--- config.mk ---
export PLATFORM = asap7
export DESIGN_NAME = cdb_arbiter_flat
export DESIGN_NICKNAME = d
export VERILOG_FILES = /design/src/rtl/cdb_pkg.sv /design/src/rtl/cdb_arbiter_if.sv /design/src/rtl/rr_pick.sv /design/src/rtl/cdb_arbiter.sv /design/src/flat_wrapper.sv
export SDC_FILE = /design/constraint.sdc
export NUM_CORES = 1
export LEC_CHECK = 0
export BUFFER_PORTS_ARGS = -buffer_cell BUFx3_ASAP7_75t_R
export CORE_ASPECT_RATIO = 1.1
export CORE_MARGIN = 1.5
export CORE_UTILIZATION = 57
export CORNER = BC
export CTS_BUF_LIST = BUFx4_ASAP7_75t_R BUFx8_ASAP7_75t_R
export CTS_CLUSTER_DIAMETER = 50
export DETAILED_ROUTE_END_ITERATION = 8
export GPL_TIMING_DRIVEN = 0
export PLACE_DENSITY_LB_ADDON = 0.12
export SLEW_MARGIN = 20
export SYNTH_ARGS = -nofsm -noshare
export SYNTH_HDL_FRONTEND = slang
export SYNTH_SLANG_ARGS = --single-unit
--- constraint.sdc ---
# times in ps, capacitances in fF
create_clock -name clock -period 180 [get_ports clock]
set_clock_uncertainty 10 [all_clocks]
set_input_delay 0 -clock clock [delete_from_list [all_inputs] [get_ports clock]]
set_output_delay 0 -clock clock [all_outputs]
set_load 2 [all_outputs]
--- src/rtl/cdb_pkg.sv ---
// Shared types and constants for the Common Data Bus arbiter.
//   state_e      : arbiter sequencing states (IDLE -> XMIT -> GAP -> IDLE)
//   UNIT_*       : conventional CDB_rts/CDB_xmit bit positions of the units
//   MAX_HOLD     : largest supported HOLD_CYCLES; sizes the hold counter
package cdb_pkg;

  typedef enum logic [1:0] {
    IDLE = 2'd0,
    XMIT = 2'd1,
    GAP  = 2'd2
  } state_e;

  localparam int unsigned UNIT_ADDER = 0;
  localparam int unsigned UNIT_MULT  = 1;
  localparam int unsigned UNIT_LOAD  = 2;
  localparam int unsigned UNIT_STORE = 3;

  localparam int unsigned MAX_HOLD = 15;
  localparam int unsigned HOLD_W   = $clog2(MAX_HOLD + 1);

endpackage

--- src/rtl/cdb_arbiter_if.sv ---
// CDB request/grant bundle between the functional units and the arbiter.
//   CDB_rts     : per-unit ready-to-send, held until that unit's xmit falls
//   CDB_write   : bus write strobe driven by the granted unit
//   CDB_xmit    : one-hot grant, enables the unit's tri-state drivers
//   grant_valid : any grant active
//   grant_id    : index of current / most recent grantee
//   error       : one-cycle protocol-violation pulse
// master = arbiter side, slave = functional-unit side.
interface cdb_arbiter_if #(
  parameter int unsigned N_UNITS = 4,
  parameter int unsigned ID_W    = $clog2(N_UNITS)
);

  logic [N_UNITS-1:0] CDB_rts;
  logic               CDB_write;
  logic [N_UNITS-1:0] CDB_xmit;
  logic               grant_valid;
  logic [ID_W-1:0]    grant_id;
  logic               error;

  modport master (
    input  CDB_rts, CDB_write,
    output CDB_xmit, grant_valid, grant_id, error
  );

  modport slave (
    output CDB_rts, CDB_write,
    input  CDB_xmit, grant_valid, grant_id, error
  );

endinterface

--- src/rtl/rr_pick.sv ---
// Combinational round-robin picker.
//   req_i   : request vector
//   ptr_i   : highest-priority index this round
//   found_c : any request present
//   idx_c   : first requesting index at or above ptr_i, wrapping
// The request vector is doubled so the wrap is a plain upward scan: bits
// below ptr_i in the low copy are masked off, the lowest remaining set bit
// is isolated with x & -x, and its position is folded back modulo N_UNITS.
module rr_pick #(
  parameter int unsigned N_UNITS = 4,
  parameter int unsigned ID_W    = $clog2(N_UNITS)
) (
  input  logic [N_UNITS-1:0] req_i,
  input  logic [ID_W-1:0]    ptr_i,
  output logic               found_c,
  output logic [ID_W-1:0]    idx_c
);

  localparam int unsigned DW = 2 * N_UNITS;

  logic [DW-1:0] dbl;
  logic [DW-1:0] masked;
  logic [DW-1:0] lowest;

  // Mask, isolate lowest set bit, encode one-hot position mod N_UNITS
  always_comb begin
    dbl     = {req_i, req_i};
    masked  = dbl & ~((DW'(1) << ptr_i) - DW'(1));
    lowest  = masked & (~masked + DW'(1));
    found_c = |req_i;
    idx_c   = '0;
    for (int i = 0; i < int'(DW); i++) begin
      if (lowest[i]) idx_c = idx_c | ID_W'(i % int'(N_UNITS));
    end
  end

endmodule

--- src/rtl/cdb_arbiter.sv ---
// Round-robin arbiter for the shared Common Data Bus.
//   clock   : system clock, all state changes on posedge
//   reset_n : asynchronous active-low reset
//   bus     : cdb_arbiter_if master (rts/write in; xmit/valid/id/error out)
// Each grant holds CDB_xmit for HOLD_CYCLES, then a one-cycle GAP lets the
// unit clear its CDB_rts on the falling xmit before the next pick.
module cdb_arbiter
  import cdb_pkg::*;
#(
  parameter int unsigned N_UNITS     = 4,
  parameter int unsigned HOLD_CYCLES = 1,
  parameter int unsigned ID_W        = $clog2(N_UNITS)
) (
  input  logic          clock,
  input  logic          reset_n,
  cdb_arbiter_if.master bus
);

  localparam logic [HOLD_W-1:0] HOLD_INIT = HOLD_W'(HOLD_CYCLES - 1);
  localparam logic [ID_W-1:0]   LAST_ID   = ID_W'(N_UNITS - 1);

  state_e              state_q, state_d;
  logic [ID_W-1:0]     ptr_q, ptr_d;
  logic [HOLD_W-1:0]   hold_q, hold_d;
  logic [N_UNITS-1:0]  xmit_q, xmit_d;
  logic [ID_W-1:0]     gid_q, gid_d;
  logic                gvalid_q, gvalid_d;
  logic                err_q, err_d;
  logic                first_q, first_d;
  logic                drop_q, drop_d;

  logic                pick_found;
  logic [ID_W-1:0]     pick_idx;

  rr_pick #(
    .N_UNITS (N_UNITS),
    .ID_W    (ID_W)
  ) u_pick (
    .req_i   (bus.CDB_rts),
    .ptr_i   (ptr_q),
    .found_c (pick_found),
    .idx_c   (pick_idx)
  );

  // State and output registers
  always_ff @(posedge clock or negedge reset_n) begin
    if (!reset_n) begin
      state_q  <= IDLE;
      ptr_q    <= '0;
      hold_q   <= '0;
      xmit_q   <= '0;
      gid_q    <= '0;
      gvalid_q <= 1'b0;
      err_q    <= 1'b0;
      first_q  <= 1'b0;
      drop_q   <= 1'b0;
    end else begin
      state_q  <= state_d;
      ptr_q    <= ptr_d;
      hold_q   <= hold_d;
      xmit_q   <= xmit_d;
      gid_q    <= gid_d;
      gvalid_q <= gvalid_d;
      err_q    <= err_d;
      first_q  <= first_d;
      drop_q   <= drop_d;
    end
  end

  // Next-state and grant sequencing
  always_comb begin
    state_d  = state_q;
    ptr_d    = ptr_q;
    hold_d   = hold_q;
    xmit_d   = xmit_q;
    gid_d    = gid_q;
    gvalid_d = gvalid_q;
    err_d    = 1'b0;
    first_d  = 1'b0;
    drop_d   = drop_q;

    unique case (state_q)
      IDLE: begin
        if (pick_found) begin
          xmit_d   = N_UNITS'(1) << pick_idx;
          gid_d    = pick_idx;
          gvalid_d = 1'b1;
          hold_d   = HOLD_INIT;
          first_d  = 1'b1;
          drop_d   = 1'b0;
          state_d  = XMIT;
        end
      end
      XMIT: begin
        // A premature drop is flagged once per grant; the grant still runs
        if (!bus.CDB_rts[gid_q] && !drop_q) begin
          err_d  = 1'b1;
          drop_d = 1'b1;
        end
        if (first_q && !bus.CDB_write) err_d = 1'b1;
        if (hold_q != '0) begin
          hold_d = hold_q - HOLD_W'(1);
        end else begin
          xmit_d   = '0;
          gvalid_d = 1'b0;
          // Explicit wrap so non-power-of-two N_UNITS works
          ptr_d    = (gid_q == LAST_ID) ? '0 : gid_q + ID_W'(1);
          state_d  = GAP;
        end
      end
      GAP: begin
        state_d = IDLE;
      end
      default: begin
        state_d = IDLE;
      end
    endcase
  end

  assign bus.CDB_xmit    = xmit_q;
  assign bus.grant_valid = gvalid_q;
  assign bus.grant_id    = gid_q;
  assign bus.error       = err_q;

endmodule

--- src/flat_wrapper.sv ---
// flat-port wrapper written by rule: the top's interface ports become plain ports
module cdb_arbiter_flat import cdb_pkg::*;
#(
  parameter int unsigned N_UNITS     = 4,
  parameter int unsigned HOLD_CYCLES = 1,
  parameter int unsigned ID_W        = $clog2(N_UNITS)
)
  (clock, reset_n, bus_CDB_rts, bus_CDB_write, bus_CDB_xmit, bus_grant_valid, bus_grant_id, bus_error);
  cdb_arbiter_if #(.N_UNITS(N_UNITS), .ID_W(ID_W)) bus_i ();
  input  logic clock;
  input  logic reset_n;
  input wire logic [$bits(bus_i.CDB_rts)-1:0] bus_CDB_rts;
  input wire logic [$bits(bus_i.CDB_write)-1:0] bus_CDB_write;
  output wire logic [$bits(bus_i.CDB_xmit)-1:0] bus_CDB_xmit;
  output wire logic [$bits(bus_i.grant_valid)-1:0] bus_grant_valid;
  output wire logic [$bits(bus_i.grant_id)-1:0] bus_grant_id;
  output wire logic [$bits(bus_i.error)-1:0] bus_error;
  assign bus_i.CDB_rts = bus_CDB_rts;
  assign bus_i.CDB_write = bus_CDB_write;
  assign bus_CDB_xmit = bus_i.CDB_xmit;
  assign bus_grant_valid = bus_i.grant_valid;
  assign bus_grant_id = bus_i.grant_id;
  assign bus_error = bus_i.error;
  cdb_arbiter #(.N_UNITS(N_UNITS), .HOLD_CYCLES(HOLD_CYCLES), .ID_W(ID_W)) u_core (.clock(clock), .reset_n(reset_n), .bus(bus_i));
endmodule
==> results of run 1 <==
==> final cells by class <==
class,count,share of cell area
flip-flops and latches,18,0.3656
multi-input cells,57,0.3289
repair buffers,28,0.1211
well taps,36,0.05625
inverters,17,0.04531
tie cells,18,0.04219
clock buffers,4,0.02578
plain buffers,2,0.01484
==> synthesized netlist by cell type <==
cell type / count
AND2x2: 7
AND3x1: 2
AND4x1: 2
AO21x1: 8
AO221x1: 1
AO22x1: 1
AO32x2: 4
AOI221x1: 1
BUFx10: 1
BUFx2: 1
DFFASRHQNx1: 18
INVx1: 16
INVx8: 1
NAND2x1: 7
NAND3x2: 1
NOR2x1: 3
NOR2x2: 1
OA211x2: 4
OA21x2: 7
OAI21x1: 5
OR3x1: 1
OR4x2: 1
TIEHIx1: 1
XNOR2x2: 1
==> repair_timing <==
| action | 4_1_cts | 5_1_grt |
|---|---|---|
| gates resized for setup | 0 | 0 |
| hold endpoints to repair | 27 | 0 |
| endpoints found under the setup margin | 0 | 4 |
| hold buffers | 13 | 0 |
| setup buffers | 0 | 1 |
==> routing by layer <==
layer / vias up / part of all wire / global-route usage
M1: 401 / - / -
M2: 570 / 0.37 / 0.1014
M3: 43 / 0.51 / 0.1102
M4: 9 / 0.079 / 0.01969
M5: 0 / 0.035 / 0.01840
M6: 0 / 0 / 0
M7: - / 0 / 0
==> worst max-delay path by stage <==
stage                     startpoint                      to  slack [ps]  cells past startpoint
detailed placement  u_core.hold_q[0]  u_core.bus.CDB_xmit[2]           5                      5
floorplan           u_core.hold_q[0]  u_core.bus.CDB_xmit[2]          13                      5
global route        u_core.hold_q[3]  u_core.bus.CDB_xmit[0]           5                      5
finish              u_core.hold_q[3]  u_core.bus.CDB_xmit[0]           9                      5
global placement    u_core.hold_q[0]  u_core.bus.CDB_xmit[2]           8                      5
CTS                 u_core.hold_q[0]  u_core.bus.CDB_xmit[2]           3                      5
==> through the flow <==
step / util / worst slack (ps) / instances / hold slack (ps)
floorplan: - / 13.16 / 112 / -26.90
global placement: 0.7510 / 7.698 / 162 / -5.883
detailed placement: 0.7510 / 5.115 / 162 / -5.894
CTS: 0.8135 / 2.777 / 179 / 2.587
global route: 0.8174 / 5.311 / 180 / 4.620
finish: 0.8174 / 8.670 / 180 / 3.160
==> registers in the layout, indices dropped and copies added (netlist names) <==
name,flops
u_core.bus.grant_id,2
u_core.first_q,1
u_core.bus.grant_valid,1
u_core.bus.CDB_xmit,4
u_core.bus.error,1
u_core.ptr_q,2
u_core.state_q,2
u_core.hold_q,4
u_core.drop_q,1
==> report_power, final <==
part | internal (mW) | switching [mW] | total [mW]
Sequential | 0.227 | 0.0542 | 0.282
Clock | 0.0648 | 0.0471 | 0.112
Combinational | 0.256 | 0.239 | 0.495
Total | 0.548 | 0.341 | 0.889
==> cell families (layout without fill, tap and decap cells) <==
family / count (synthesis) / count (layout) / synth area share
compound gates: 31 / 31 / 0.2456
xor+xnor: 1 / 1 / 0.01135
buf+inv: 19 / 51 / 0.07946
flops: 18 / 18 / 0.4830
other cells: 1 / 18 / 0.003096
simple gates: 25 / 25 / 0.1775
==> worst max-delay path, cell delays in order, from the launching register on <==
cell and delay [ps]:
DFFASRHQNx1 51, AND4x1 30, AND3x1 21, BUFx10 19, NOR2x2 9, AO32x2 26
==> metrics.md, run 1 <==
| Metric | Value |
|---|---|
| Drt pass-1 iters | 2 |
| Vias in the first global route | 980 |
| Placed inst area | 17.15 sq um |
| First-pass GRT wire length | 416 um |
| Ports | 15 |
| Crit Path Category | register to register |
| Multi-input gate area | 6.138 sq um |
| IO Port Bufs | 14 |
| Nets | 152 |
| Fillers | 121 |
| CORE AREA | 22.83 sq um |
| Detailed-route wire length per cell | 1.411 um |
| Leakage | 8.909 nW |
| Cell area after layout | 18.66 sq um |
| Sequential fraction of the synthesis area | 0.4830 |
| Gpl congestion | 0.5041 |
| WL final | 254 um |
| Remaining global-route overflow | 0 |
| RR Startpoint | u_core.hold_q[3] |
| Design Power | 888.8 uW |
| Drt first-iter violations | 6 |
| Gate Count Post-Synth | 95 |
| Flip-flop and latch area | 6.823 sq um |
| CTS tree | done |
| Worst vdd ir | 18.46 mV |
| Initial core utilization | 0.6188 |
| Largest net degree at the start of global routing | 19 |
| Ratio of cells with drive above 1 in the final layout | 0.4236 |
| Measured slew at the worst slew-check pin | 55.54 ps |
| Number of buffers created by CTS | 3 |
| Run status | complete, no violations |
| Detailed placement HPWL | 192.2 um |
| Die area | 63.68 sq um |
| PD cells | 47630 nW/um^2 |
| Clock transition at the registers of the reported paths | 15 ps |
| Die X | 7.746 um |
| Ant diodes | 0 |
| Area leader, netlist | DFFASRHQNx1 |
| DRC Markers | 0 |
| Final antenna-violating net count | 0 |
| FF-to-FF End | u_core.bus.CDB_xmit[0] |
| Root Buffer | BUFx4 |
| Vias post-DR | 1023 |
| CTS Sinks | 18 |
| Clock buffer depth | 2 |
| Final period utilization | 0.9518 |
| Reg2Reg Depth | 5 |
| Row cnt | 18 |
| Vert. Die Dim | 8.221 um |
| Slew headroom | 0.8264 |
| GRT Util Overall | 0.05137 |
| Syn avg cell area | 0.1487 sq um |
| Worst Hold Class | primary input to asynchronous set/reset pin |
| Slew Limit Fails | 0 |
| Synth cell types | 24 |
| Avg Vias per Cell | 5.683 |
| Clock latency on the worst-skew pair | 38 ps |
| Critical Path End Type | register |
| Routed wl M3 | 130 um |
| DR WL M4 | 20 um |
| Wl on M2 | 93 um |
| Area Overhead vs Synth | 32.10% |
| Max-cap viol count | 0 |
| Reg2Reg Setup Slack | 9 ps |
| Worst setup SP type | register |
| Final setup violation count | 0 |
| Final hold violations | 0 |
| Synthesis-stage register bit count | 18 |
| Top post-synthesis cells by area | DFFASRHQNx1 48%, OA21x2 5.1%, AO21x1 5.0% |
| Crit path DAT | 195 ps |
| Setup TNS | 0 ps |
| Fin crit period | 171.3 ps |
| Htree depth | 1 |
| Fmax | 5.837 GHz |
| Crit-path max FO | 7 |
| RSZ-0062 raised after global routing | false |
| Post-synth top area share | 0.4830 |
| Critical Path RT | 204 ps |
| Synth warn | 1 |
| Netlist Area Pre-Place | 14.13 sq um |
| Most frequent cells in the layout | 18 x DFFASRHQNx1, 18 x TIEHIx1, 16 x INVx1 |
Note: power is estimated with default switching activity, not from simulation.
==> run 2, diff against run 1 <==
--- a/config.mk
+++ b/config.mk
@@ -15,6 +15,7 @@
 export DETAILED_ROUTE_END_ITERATION = 8
 export GPL_TIMING_DRIVEN = 0
 export PLACE_DENSITY_LB_ADDON = 0.12
+export RECOVER_POWER = 25
 export SLEW_MARGIN = 20
 export SYNTH_ARGS = -nofsm -noshare
 export SYNTH_HDL_FRONTEND = slang
==> run 2 against run 1 <==
  * Sequential share of layout area is essentially flat
  * Combinational power about the same
  * First-iteration DRC count did not move
  * Highest routed layer unchanged
==> metrics.md, run 2 (same netlist as run 1, synthesis figures left out) <==
| Metric | Value |
|---|---|
| Gpl congestion | 0.5041 |
| Crit-path max FO | 7 |
| GRT Util Overall | 0.05137 |
| Leakage | 8.887 nW |
| Vias post-DR | 1023 |
| CTS resizes | 0 |
| Max-cap viol count | 0 |
| Slew headroom | 0.8265 |
| Ports | 15 |
| Drt pass-1 iters | 2 |
| Reg2Reg Depth | 5 |
| Final period utilization | 0.9518 |
| Multi-input gate area | 6.138 sq um |
| Fin crit period | 171.3 ps |
| Critical Path RT | 204 ps |
| Worst vdd ir | 18.46 mV |
| Ratio of cells with drive above 1 in the final layout | 0.4236 |
| Htree depth | 1 |
| Vias in the first global route | 980 |
| Initial core utilization | 0.6188 |
| Fmax | 5.837 GHz |
| Clock buffer depth | 2 |
| Final setup violation count | 0 |
| Final antenna-violating net count | 0 |
| Avg Vias per Cell | 5.683 |
| Setup TNS | 0 ps |
| Vert. Die Dim | 8.221 um |
| Worst Hold Class | primary input to asynchronous set/reset pin |
| Worst setup SP type | register |
| Measured slew at the worst slew-check pin | 55.50 ps |
| Critical Path End Type | register |
| Inst Count DP | 162 |
| WL final | 254 um |
| Detailed placement HPWL | 192.2 um |
| Ant diodes | 0 |
| First-pass GRT wire length | 416 um |
| Area Overhead vs Synth | 31.99% |
| Remaining global-route overflow | 0 |
| Flip-flop and latch area | 6.823 sq um |
| IO Port Bufs | 14 |
| Fillers | 122 |
| CORE AREA | 22.83 sq um |
| Drt first-iter violations | 6 |
| Root Buffer | BUFx4 |
| Clock latency on the worst-skew pair | 38 ps |
| Run status | complete, no violations |
| Die area | 63.68 sq um |
| RR Startpoint | u_core.hold_q[3] |
| Finished Layout Cells | 180 |
| Final Core Density | 0.8167 |
| Clock transition at the registers of the reported paths | 15 ps |
| RSZ-0062 raised after global routing | false |
| Die X | 7.746 um |
| Most frequent cells in the layout | 18 x DFFASRHQNx1, 18 x TIEHIx1, 16 x INVx1 |
| Number of buffers created by CTS | 3 |
| Crit Path Category | register to register |
| Slew Limit Fails | 0 |
| Row cnt | 18 |
| Nets | 152 |
| Final hold violations | 0 |
| Crit path DAT | 195 ps |
| Worst Setup SP | u_core.hold_q[3] |
| DRC Markers | 0 |
| CTS tree | done |
| Detailed-route wire length per cell | 1.411 um |
| PD cells | 47650 nW/um^2 |
| Reg2Reg Setup Slack | 9 ps |
| Largest net degree at the start of global routing | 19 |
| CTS Sinks | 18 |
==> run 2: changes by cell type in the layout (fill, tap and decap cells not counted) <==
cell / delta
BUFx3: -1
BUFx2: +1
==> run 2: stage by stage <==
step	power, mW	hold slack (ps)	worst slack [ps]	area (sq um)
after floorplan	0.6724	-26.90	13.16	14.87
after global placement	0.7513	-5.883	7.698	17.15
after detailed placement	0.7626	-5.894	5.115	17.15
after CTS	0.8854	2.587	2.777	18.57
after global routing	0.9179	5.326	5.311	18.65
final	0.8886	3.860	8.670	18.65
==> run 2: critical path: stages, from the launching register on <==
cell         delay, ps
DFFASRHQNx1         51
AND4x1              30
AND3x1              21
BUFx10              19
NOR2x2               9
AO32x2              26
==> run 2: area by class of cell <==
class / count / share of cell area
well taps: 36 / 0.05629
plain buffers: 2 / 0.01486
tie cells: 18 / 0.04222
flip-flops and latches: 18 / 0.3659
multi-input cells: 57 / 0.3292
repair buffers: 28 / 0.1204
inverters: 17 / 0.04535
clock buffers: 4 / 0.02580
==> run 2: repair_timing <==
item / CTS / global route
hold buffers: 13 / 0
setup buffers: 0 / 1
hold endpoints to repair: 27 / 0
endpoints found under the setup margin: 0 / 4
==> run 2: where the power goes <==
part           total, mW  switching [mW]  internal (mW)
combinational      0.495           0.239          0.256
clock              0.112          0.0471         0.0648
sequential         0.282          0.0542          0.227
total              0.889           0.341          0.548
==> run 2: per-layer routing <==
layer	GRT usage	up-vias	wire length, um
M3	0.1102	43	130
M5	0.01840	0	9
M1	-	401	-
M6	0	0	0
M7	0	-	0
M2	0.1014	570	93
M4	0.01969	9	20
==> run 2: worst paths after layout <==
kind	endpoint
max in group asynchronous	u_core.ptr_q[1]
worst max register to register	u_core.bus.CDB_xmit[0]
worst max-delay path	u_core.bus.CDB_xmit[0]
worst min-delay path	u_core.hold_q[0]
min in group clock	u_core.bus.grant_id[0]
worst min register to register	u_core.bus.grant_valid
==> run 3, diff against run 2 <==
--- a/config.mk
+++ b/config.mk
@@ -8,7 +8,7 @@
 export BUFFER_PORTS_ARGS = -buffer_cell BUFx3_ASAP7_75t_R
 export CORE_ASPECT_RATIO = 1.1
 export CORE_MARGIN = 1.5
-export CORE_UTILIZATION = 57
+export CORE_UTILIZATION = 40
 export CORNER = BC
 export CTS_BUF_LIST = BUFx4_ASAP7_75t_R BUFx8_ASAP7_75t_R
 export CTS_CLUSTER_DIAMETER = 50
==> run 3 against run 2 <==
  * Clock power shrank 24%
  * Via count decreased by 0.98%
  * Flip-flop and latch count unchanged
  * Non-clock buffer count shrank 1
  * Die area grew 26%
  * Final cell count grew 3.3%
==> metrics.md, run 3 (same netlist as run 1, synthesis figures left out) <==
| Metric | Value |
|---|---|
| Run status | complete, no violations |
| FF-to-FF End | u_core.bus.CDB_xmit[3] |
| Final period utilization | 0.9712 |
| Wl on M2 | 100 um |
| CORE AREA | 33.36 sq um |
| Detailed-route wire length per cell | 1.312 um |
| Ports | 15 |
| DRC Markers | 0 |
| Critical Path RT | 204 ps |
| CTS resizes | 0 |
| Leakage | 8.603 nW |
| Worst Hold Class | primary input to asynchronous set/reset pin |
| Htree depth | 1 |
| Die area | 80.01 sq um |
| Area Overhead vs Synth | 31.79% |
| First-pass GRT wire length | 419 um |
| Ant diodes | 0 |
| Worst setup SP type | register |
| Slew headroom | 0.8179 |
| Drt pass-1 iters | 2 |
| Slowest Stage Delay on Critical Path | 55 ps |
| Number of buffers created by CTS | 3 |
| Ratio of cells with drive above 1 in the final layout | 0.4155 |
| Slew Limit Fails | 0 |
| Avg Vias per Cell | 5.446 |
| Setup TNS | 0 ps |
| Crit path max-delay family | simple AND/OR/NAND/NOR gates |
| Row cnt | 22 |
| Clock latency on the worst-skew pair | 37 ps |
| Nets | 151 |
| CP cell instances | AND4x1 -> AND3x1 -> BUFx10 -> NOR2x2 -> AO32x2 |
| DR WL M4 | 16 um |
| WL final | 244 um |
| Clock transition at the registers of the reported paths | 15 ps |
| Flip-flop and latch area | 6.823 sq um |
| Routed wl M3 | 121 um |
| Final antenna-violating net count | 0 |
| Reg2Reg Depth | 5 |
| RR Startpoint | u_core.hold_q[0] |
| Root Buffer | BUFx4 |
| Number of buffer and inverter stages on the critical path | 1 |
| Vert. Die Dim | 9.233 um |
| Crit-path max FO | 7 |
| Crit Path Category | register to register |
| Crit path DAT | 199 ps |
| Worst vdd ir | 21.98 mV |
| CTS tree | done |
| Fmax | 5.721 GHz |
| Die X | 8.666 um |
| Most frequent cells in the layout | 18 x DFFASRHQNx1, 18 x TIEHIx1, 16 x INVx1 |
| RSZ-0062 raised after global routing | false |
| Gpl congestion | 0.4824 |
| Vias post-DR | 1013 |
| Max-cap viol count | 0 |
| Multi-input gate area | 6.138 sq um |
| Initial core utilization | 0.4235 |
| IO Port Bufs | 14 |
| Final setup violation count | 0 |
| Fin crit period | 174.8 ps |
| Setup ws final | 5.191 ps |
| Drt first-iter violations | 16 |
| GRT Util Overall | 0.03907 |
| CTS Sinks | 18 |
| Detailed placement HPWL | 187.3 um |
| Reg2Reg Setup Slack | 5 ps |
| Highest routed layer | M5 |
| Final hold violations | 0 |
| Setup WS pre-CTS | 6.649 ps |
| Largest net degree at the start of global routing | 19 |
| Measured slew at the worst slew-check pin | 58.27 ps |
| Clock buffer depth | 2 |
| Crit-path slowest cell | DFFASRHQNx1 |
| Vias in the first global route | 969 |
| Critical Path End Type | register |
| PD cells | 45710 nW/um^2 |
| Fillers | 187 |
| Remaining global-route overflow | 0 |
## run 3: what timing repair did
item                                   4_1_cts  5_1_grt
hold buffers                                13        0
endpoints found under the hold margin       25        0
setup buffers                                0        0
## run 3: worst max-delay path by stage
| stage | start | endpoint | slack, ps | cells after the start |
|---|---|---|---|---|
| floorplan | u_core.hold_q[0] | u_core.bus.CDB_xmit[2] | 13 | 5 |
| global placement | u_core.hold_q[0] | u_core.bus.CDB_xmit[1] | 7 | 5 |
| detailed placement | u_core.hold_q[0] | u_core.bus.CDB_xmit[2] | 7 | 5 |
| CTS | u_core.hold_q[0] | u_core.bus.CDB_xmit[2] | 6 | 5 |
| global route | u_core.hold_q[0] | u_core.bus.CDB_xmit[2] | 0.5 | 5 |
| finish | u_core.hold_q[0] | u_core.bus.CDB_xmit[3] | 5 | 5 |
## run 3: report_power, final
part,total (mW),switching [mW],internal (mW)
Combinational,0.482,0.231,0.251
Sequential,0.284,0.0561,0.228
Clock,0.0850,0.0448,0.0402
Total,0.851,0.332,0.519
## run 3: cell type report
type | instances | area share
timing repair buffer | 27 | 0.1159
tie | 18 | 0.04229
inverter | 17 | 0.04542
clock buffer | 3 | 0.01644
multi-input combinational | 57 | 0.3297
buffer | 2 | 0.01488
tap | 44 | 0.06891
sequential | 18 | 0.3665
## run 3: stage by stage
| step | power (mW) | hold WS, ps | instance area [sq um] | util | cells |
|---|---|---|---|---|---|
| 2_1_floorplan | 0.6724 | -26.90 | 14.87 | - | 112 |
| 3_3_place_gp | 0.7568 | -6.105 | 17.38 | 0.5210 | 170 |
| 3_5_place_dp | 0.7609 | -6.207 | 17.38 | 0.5210 | 170 |
| 4_1_cts | 0.8579 | 3.859 | 18.63 | 0.5586 | 186 |
| 5_1_grt | 0.8870 | 6.569 | 18.62 | 0.5581 | 186 |
| 6_report | 0.8510 | 4.289 | 18.62 | 0.5581 | 186 |
## run 3: metal layers
layer,vias to the layer above,track usage
M1,398,-
M2,572,0.08537
M3,33,0.07724
M4,10,0.01358
M5,0,0.01364
M6,0,0
M7,-,0
## run 3: tightest hold or removal path, cell delays in order
cell and delay [ps]:
BUFx2 10, BUFx2 11, BUFx2 11, BUFx2 11, BUFx2 30
